===== src/rtl/timer_pkg.sv =====
// Types and constants shared by the countdown timer and the stopwatch datapath.
// Both blocks present time as binary minutes and seconds of time_val_t width.
package timer_pkg;

    typedef enum logic [1:0] {
        IDLE  = 2'd0,
        RUN   = 2'd1,
        PAUSE = 2'd2,
        DONE  = 2'd3
    } tmr_state_e;

    localparam int TIME_W = 9;
    localparam logic [TIME_W-1:0] SEC_MAX = 9'd59;

    typedef logic [TIME_W-1:0] time_val_t;

    function automatic time_val_t clamp_val(input time_val_t v, input time_val_t lim);
        return (v > lim) ? lim : v;
    endfunction

endpackage


===== src/rtl/sec_down_counter.sv =====
// Mod-60 seconds register counting down, with clear, load and decrement enable.
// borrow flags a decrement taken from 0, which reloads 59 and costs one minute upstream.
module sec_down_counter
    import timer_pkg::*;
(
    input  logic       clk,
    input  logic       rst_n,
    input  logic       clr,
    input  logic       load,
    input  logic [8:0] load_val,
    input  logic       dec_en,
    output logic [8:0] sec,
    output logic       borrow
);

    time_val_t sec_q;
    time_val_t sec_d;

    always_comb begin
        sec_d = sec_q;
        if (clr) begin
            sec_d = '0;
        end else if (load) begin
            sec_d = clamp_val(load_val, SEC_MAX);
        end else if (dec_en) begin
            sec_d = (sec_q == '0) ? SEC_MAX : sec_q - 9'd1;
        end
    end

    always_ff @(posedge clk or negedge rst_n) begin
        if (!rst_n) begin
            sec_q <= '0;
        end else begin
            sec_q <= sec_d;
        end
    end

    assign sec    = sec_q;
    assign borrow = dec_en && !clr && !load && (sec_q == '0);

endmodule


===== src/rtl/countdown_timer.sv =====
// Countdown timer: loads min:sec, counts down on sec_tick, and flags expiry at 0:00.
// Control FSM and the minute register live here; seconds come from sec_down_counter.
module countdown_timer
    import timer_pkg::*;
#(
    parameter int MAX_MIN = 99
) (
    input  logic       clk,
    input  logic       rst_n,
    input  logic       sec_tick,
    input  logic       tmr_reset_en,
    input  logic       tmr_load_en,
    input  logic [8:0] load_min,
    input  logic [8:0] load_sec,
    input  logic       tmr_start,
    input  logic       tmr_pause,
    output logic [8:0] tmr_min_binary,
    output logic [8:0] tmr_sec_binary,
    output logic       tmr_running,
    output logic       tmr_done,
    output logic       tmr_expire_pulse
);

    localparam time_val_t MIN_LIMIT = time_val_t'(MAX_MIN);

    tmr_state_e state_q, state_d;
    time_val_t  min_q, min_d;
    logic       running_q, running_d;
    logic       done_q, done_d;
    logic       expire_q, expire_d;

    time_val_t  sec_val;
    logic       sec_borrow;
    logic       sec_clr;
    logic       sec_load;
    logic       sec_dec;
    logic       at_zero;

    sec_down_counter u_sec (
        .clk      (clk),
        .rst_n    (rst_n),
        .clr      (sec_clr),
        .load     (sec_load),
        .load_val (load_sec),
        .dec_en   (sec_dec),
        .sec      (sec_val),
        .borrow   (sec_borrow)
    );

    assign at_zero = (min_q == '0) && (sec_val == '0);

    always_comb begin
        state_d  = state_q;
        sec_clr  = 1'b0;
        sec_load = 1'b0;
        sec_dec  = 1'b0;
        expire_d = 1'b0;
        if (tmr_reset_en) begin
            state_d = IDLE;
            sec_clr = 1'b1;
        end else if (tmr_load_en && state_q != RUN) begin
            state_d  = IDLE;
            sec_load = 1'b1;
        end else begin
            // Load in RUN falls through here as if absent.
            unique case (state_q)
                IDLE: begin
                    if (!tmr_pause && tmr_start && !at_zero) begin
                        state_d = RUN;
                    end
                end
                RUN: begin
                    if (tmr_pause) begin
                        state_d = PAUSE;
                    end else if (sec_tick) begin
                        sec_dec = !at_zero;
                        if (min_q == '0 && sec_val <= 9'd1) begin
                            state_d  = DONE;
                            expire_d = 1'b1;
                        end
                    end
                end
                PAUSE: begin
                    if (!tmr_pause && tmr_start) begin
                        state_d = RUN;
                    end
                end
                DONE: begin
                    state_d = DONE;
                end
                default: begin
                    state_d = IDLE;
                end
            endcase
        end
        running_d = (state_d == RUN);
        done_d    = (state_d == DONE);
    end

    always_comb begin
        min_d = min_q;
        if (sec_clr) begin
            min_d = '0;
        end else if (sec_load) begin
            min_d = clamp_val(load_min, MIN_LIMIT);
        end else if (sec_borrow) begin
            min_d = min_q - 9'd1;
        end
    end

    always_ff @(posedge clk or negedge rst_n) begin
        if (!rst_n) begin
            state_q   <= IDLE;
            min_q     <= '0;
            running_q <= 1'b0;
            done_q    <= 1'b0;
            expire_q  <= 1'b0;
        end else begin
            state_q   <= state_d;
            min_q     <= min_d;
            running_q <= running_d;
            done_q    <= done_d;
            expire_q  <= expire_d;
        end
    end

    assign tmr_min_binary   = min_q;
    assign tmr_sec_binary   = sec_val;
    assign tmr_running      = running_q;
    assign tmr_done         = done_q;
    assign tmr_expire_pulse = expire_q;

endmodule


===== config.mk =====
export PLATFORM = asap7
export DESIGN_NAME = countdown_timer
export DESIGN_NICKNAME = d
export VERILOG_FILES = /design/src/rtl/timer_pkg.sv /design/src/rtl/sec_down_counter.sv /design/src/rtl/countdown_timer.sv
export SDC_FILE = /design/constraint.sdc
export NUM_CORES = 1
export LEC_CHECK = 0
export BUFFER_PORTS_ARGS = -buffer_cell BUFx2_ASAP7_75t_R
export CAP_MARGIN = 30
export CORE_MARGIN = 1.2
export CORE_UTILIZATION = 30
export CORNER = BC
export CTS_CLUSTER_DIAMETER = 25
export CTS_CLUSTER_SIZE = 16
export DETAILED_ROUTE_END_ITERATION = 10
export SLEW_MARGIN = 10
export SYNTH_ARGS = -nofsm -noshare
export SYNTH_HDL_FRONTEND = slang
export SYNTH_HIERARCHICAL = 1
export SYNTH_MINIMUM_KEEP_SIZE = 0
export SYNTH_SLANG_ARGS = --single-unit

===== constraint.sdc =====
# times in ps, capacitances in fF
create_clock -name clk -period 495 [get_ports clk]
set_input_delay 0 -clock clk [delete_from_list [all_inputs] [get_ports clk]]
set_output_delay 0 -clock clk [all_outputs]
set_load 0.5 [all_outputs]

After elaboration in Yosys (flattened, before gate mapping)
Cells that the tools add are included.
{"block": "totals", "regBits": 23, "latchBits": 0, "ram_bits": 0, "romBits": 0, "elab_cells": 65, "memories": 0}
{"block": "op_classes", "addsub": 2, "multipliers": 0, "n_div": 0, "n_lt_le_gt_ge": 3, "n_eq_ne": 6, "n_shift": 0, "muxes": 31, "n_bitwise": 0, "reduce_logical": 17}
{"op": "$mux 9", "n": 9}
{"op": "$logic_not 9->1", "n": 2}
{"op": "$sub 9x1->9 const B", "n": 2}
{"op": "$mux 1", "n": 14}
{"op": "$mux 2", "n": 7}
{"op": "$gt 9x6->1 const B", "n": 1}
{"op": "$gt 9x7->1 const B", "n": 1}
{"op": "$le 9x1->1 const B", "n": 1}
{"op": "$logic_and 1x1->1", "n": 8}
{"op": "$pmux 2 s4", "n": 1}
{"op": "$eq 2x2->1 const B", "n": 3}
{"op": "$reduce_bool 3->1", "n": 2}
{"op": "$eq 2x1->1 const B", "n": 2}
{"op": "$logic_not 1->1", "n": 4}
{"op": "$logic_not 2->1", "n": 1}
{"op": "$ne 2x1->1 const B", "n": 1}

Longest topological paths before layout
{"block": "depth", "depth_word": 14, "ltp_mapped": 11}

Cells and area by module
Netlist, hierarchy kept.
{"module": "countdown_timer", "instances": 1, "cells_per_inst": 106, "area_per_inst_um2": 14.449, "seq_area_each_um2": 5.307}
{"module": "sec_down_counter", "instances": 1, "cells_per_inst": 73, "area_per_inst_um2": 9.375, "seq_area_each_um2": 3.412}

Worst setup path before layout
No wires, ideal clock.
{"block": "synth_timing", "path_kind": "reg-to-reg", "startpoint": "reg min_q[0] (netlist: tmr_min_binary[0])", "endpoint": "reg min_q[5] (netlist: tmr_min_binary[5])", "setup_ps": 5.2, "t_arrival_ps": 278.6, "setup_slack_ps": 211.2, "path_stages_with_launch": 11, "n_path_buf": 1, "synth_period_minus_slack_ps": 283.8, "path_cell_list": "DFFASRHQNx1 -> AND5x2 -> AND3x2 -> AND4x2 -> NAND2x1 -> AND3x1 -> BUFx2 -> AND3x2 -> OA21x2 -> OA211x2 -> OR2x2"}
{"block": "synth_via", "elab_chain_cells": 12, "word_cells_on_any_way": 16, "cone_classes": "add/sub: 1; mux: 8; reduce/logical: 7"}
{"element": "from (decl)", "line_no": "countdown_timer.sv:27", "source": "time_val_t min_q, min_d;"}
{"element": "from (signal assigned)", "line_no": "countdown_timer.sv:120", "source": "min_q <= min_d;"}
{"element": "$logic_not 9->1", "line_no": "countdown_timer.sv:50", "source": "assign at_zero = (min_q == '0) && (sec_val == '0);"}
{"element": "$logic_and 1x1->1", "line_no": "countdown_timer.sv:50"}
{"element": "$logic_not 1->1", "line_no": "countdown_timer.sv:76", "source": "sec_dec = !at_zero;"}
{"element": "$mux 1", "line_no": "countdown_timer.sv:75", "source": "end else if (sec_tick) begin"}
{"element": "$mux 1", "line_no": "countdown_timer.sv:73", "source": "if (tmr_pause) begin"}
{"element": "$mux 1", "line_no": "countdown_timer.sv:66", "source": "unique case (state_q)"}
{"element": "$mux 1", "line_no": "countdown_timer.sv:61", "source": "end else if (tmr_load_en && state_q != RUN) begin"}
{"element": "$mux 1", "line_no": "countdown_timer.sv:58", "source": "if (tmr_reset_en) begin"}
{"element": "named net sec_dec", "line_no": "countdown_timer.sv:36", "source": "logic sec_dec;"}
{"element": "$logic_and 1x1->1 (3 in a row)", "line_no": "sec_down_counter.sv:39", "source": "assign borrow = dec_en && !clr && !load && (sec_q == '0);"}
{"element": "named net sec_borrow", "line_no": "countdown_timer.sv:33", "source": "logic sec_borrow;"}
{"element": "$reduce_bool 3->1 (no source line)"}
The timed path passes the listed nets, and every way through them passes these cells. The select of a mux whose other input is x is not followed.
A chain may end at the register's enable or synchronous reset.

Worst setup path in the final report
{"block": "layout_timing", "startpoint": "reg min_q[0] (netlist: tmr_min_binary[0])", "endpoint": "reg min_q[1] (netlist: tmr_min_binary[1])"}
Same word-level chain as after synthesis.

==> run_results.csv <==
group,metric,value,unit
status,run_status,"finished clean",
power_and_ir_drop,p_int,0.0001080,W
logic_synthesis,synth_compound_area_share,24.11,%
critical_path,rrSetupSlack,190,ps
placement,dpl_worst_slack,196.6,ps
logic_synthesis,synth_commonest_cells,"INVx1 (33), DFFASRHQNx1 (23), OA21x2 (13)",
grt,grt_max_degree,24,
routing,remaining_drc_errors,0,
critical_path,crit_required,523,ps
routing,vias,2003,
critical_path,r2r.worst_path.cells,10,
timing,rsz0062_at_grt,"no",
floorplanning,ios,46,
logic_synthesis,ys_seq_area_share,36.60,%
timing,layout_setup_ws,189.7,ps
clocking,clock-root-buffer,"BUFx2",
floorplanning,num_rows,32,
logic_synthesis,syn-mean-instance-area,0.1331,um^2
timing,setup_tns,0,ps
placement,gp_congestion,0.5484,
timing,finalMaxSlewViolations,0,
hold_path,hp-class,"in -> async",
logic_synthesis,synth_warnings,33,
power_and_ir_drop,power.share.clock,26.6,%
power_and_ir_drop,p_sw,0.00006096,W
logic_synthesis,synth-adder-area-share,0,%
clocking,cts_tree,"done",
clocking,hold_buffers,27,
routing,avgViaCountPerCell,5.979,
routing,drt_iter0_drc,44,
critical_path,crit_path_end_kind,"flop",
clocking,clock-sinks,23,
grt,track_usage,5.422,%
clocking,numCtsBuffers,3,
logic_synthesis,yosysMostFrequentCell,"INVx1",
logic_synthesis,ys_ff_latch,23,
critical_path,endpoint,"tmr_min_binary[1]",
power_and_ir_drop,combPwrFrac,40.1,%
clocking,cts_resized,0,
logic_synthesis,synth.distinct_cells,41,
timing,timing.final.crit_period,305.3,ps
routing,wl_m4,57,um
logic_synthesis,yosys.area.top_type,"DFFASRHQNx1",
critical_path,r2r-start,"tmr_min_binary[0]",
critical_path,critPathLaunch,"tmr_min_binary[0]",
clocking,clock_path_buffers,2,
power_and_ir_drop,switching_share,36.08,%
logic_synthesis,yosysTopAreaCellShare,36.60,%
placement,post_dp_cell_area,29.32,um^2
timing,relSlewSlack,76.97,%
finish,syn_to_final_growth,33.23,%
routing,drt_first_pass_iters,3,
finish,drive_gt1_share,46.13,%
placement,port_buffers,45,
critical_path,timing.rr.end,"tmr_min_binary[1]",
routing,dr_wl_m3,272,um
grt,grt_pass1_wl,889,um
timing,clock_skew,4.070,ps
timing,max_freq,3276,MHz
timing,finalHoldViolCount,0,
floorplanning,die_h,11.31,um
finish,diodes,0,
power_and_ir_drop,ir_drop,1.172,mV
job,maxCapViolCount,0,
power_and_ir_drop,power_density,5323,mW/mm^2
critical_path,critPathMaxFanout,11,
floorplanning,die_x,11.31,um
critical_path,crit_arrival,333,ps
finish,final_nets,297,
logic_synthesis,yosys.area_share.xor_xnor,2.020,%
logic_synthesis,synth-simple-area-share,28.21,%
logic_synthesis,synthCells,179,
grt,grt_pass1_vias,1867,
routing,m2_length,220,um
clocking,postCtsSetupBuffers,0,
timing,timing.final.crit_share,61.67,%
floorplanning,coreArea,76.52,um^2
critical_path,path_class,"reg -> reg",
finish,fill_cells,402,
power_and_ir_drop,p_total,0.0001690,W
routing,antenna_left,0,
logic_synthesis,async_flop_share,100.0,%
routing,drt-total-wl,563,um
finish,final_area,31.74,um^2
critical_path,start_kind,"flop",
floorplanning,initial_core_util,31.14,%
placement,hpwl,434.6,um
clocking,clk_pin_slew,32,ps
grt,grt-ovfl-total,0,
logic_synthesis,syn_area,23.82,um^2
logic_synthesis,synth_comb_area_leader,"simple AND/OR/NAND/NOR gates",
logic_synthesis,synth_flop_cell,"DFFASRHQNx1",
clocking,htreeDepth,1,
power_and_ir_drop,p_leak,16.36,nW
logic_synthesis,synth_area_leaders,"DFFASRHQNx1 (37%), INVx1 (6.1%), OA21x2 (5.6%), OA211x2 (3.4%), AO21x1 (3.3%)",
power_and_ir_drop,p_seq_share,33.2,%
floorplanning,dieArea,127.9,um^2
routing,wl_per_cell,1.681,um
timing,setup_viol,0,
timing,worst_pin_slew,73.71,ps
clocking,clock_latency,38,ps
worst min-delay path by stage:
stage / endpoint / from
floorplan: state_q[0] / rst_n
global placement: tmr_min_binary[4] / rst_n
detailed placement: tmr_min_binary[4] / rst_n
CTS: state_q[1] / tmr_pause
global route: state_q[1] / tmr_pause
finish: tmr_min_binary[4] / rst_n
layout by cell type, fill, tap and decap left out, drive strengths merged, types with 3 or more instances in the layout:
cell	netlist	final
AND3	10	10
OR3	8	8
INV	34	34
OAI21	3	3
NAND2	8	8
DFFASRHQN	23	23
XNOR2	3	3
OA21	13	13
BUF	5	76
AO22	3	3
AO32	5	5
NOR2	8	8
TIEHI	2	23
AO21	9	9
AND5	3	3
OA211	7	7
AOI21	3	3
AND4	6	6
OR2	5	5
AND2	6	6
power groups by stage:
stage | Sequential, W | Combinational, W | Clock (W)
after floorplan | 0.0000563 | 0.0000484 | 0
after global placement | 0.0000576 | 0.0000626 | 0
after detailed placement | 0.0000576 | 0.0000624 | 0
after CTS | 0.0000562 | 0.0000679 | 0.0000458
after global routing | 0.0000567 | 0.0000712 | 0.0000478
final | 0.0000562 | 0.0000678 | 0.0000450
through the flow:
stage / cells / hold slack, ps / utilization (%)
final: 335 / 2.295 / 41.48
after detailed placement: 304 / 13.06 / 38.32
after global placement: 304 / 12.90 / 38.32
after global routing: 335 / 1.038 / 41.48
after floorplan: 200 / -16.90 / -
after CTS: 335 / 0.4597 / 41.48
layout make-up:
type,instances,area (um^2),area share [%]
sequential,23,8.719,27.47
inverter,34,1.502,4.731
clock buffer,4,0.4520,1.424
tap,64,1.866,5.880
timing repair buffer,72,5.249,16.54
multi-input combinational,115,12.95,40.79
tie,23,1.006,3.169
cell families (layout without fill, tap and decap cells):
logic type / count (synthesis) / count (layout)
other: 2 / 23
buffers and inverters: 39 / 110
AO/OA/AOI/OAI: 50 / 50
flip-flops: 23 / 23
AND/OR/NAND/NOR: 62 / 62
XOR/XNOR: 3 / 3
per-layer routing:
layer | part of all wire, % | up-vias | GRT usage (%)
M3 | 48 | 105 | 11.06
M7 | 0 | - | 0
M2 | 39 | 1092 | 11.90
M1 | - | 790 | -
M4 | 10 | 16 | 2.299
M6 | 0 | 0 | 0
M5 | 2.1 | 0 | 1.091
sequential cells by signal (all words and copies together), names as in the netlist:
| signal | flops |
|---|---|
| u_sec/sec | 9 |
| state_q | 2 |
| tmr_expire_pulse | 1 |
| tmr_done | 1 |
| tmr_min_binary | 9 |
| tmr_running | 1 |
critical path, cell delays in order (launching register included):
cell,delay (ps)
DFFASRHQNx1,63
AND5x2,35
AND3x2,20
AND4x2,19
NAND2x1,8
AND3x1,44
AND3x2,40
OR3x1,23
OAI21x1,13
AOI22x1,11
BUFx2,15
No activity file was read; power rests on OpenSTA's default activity.
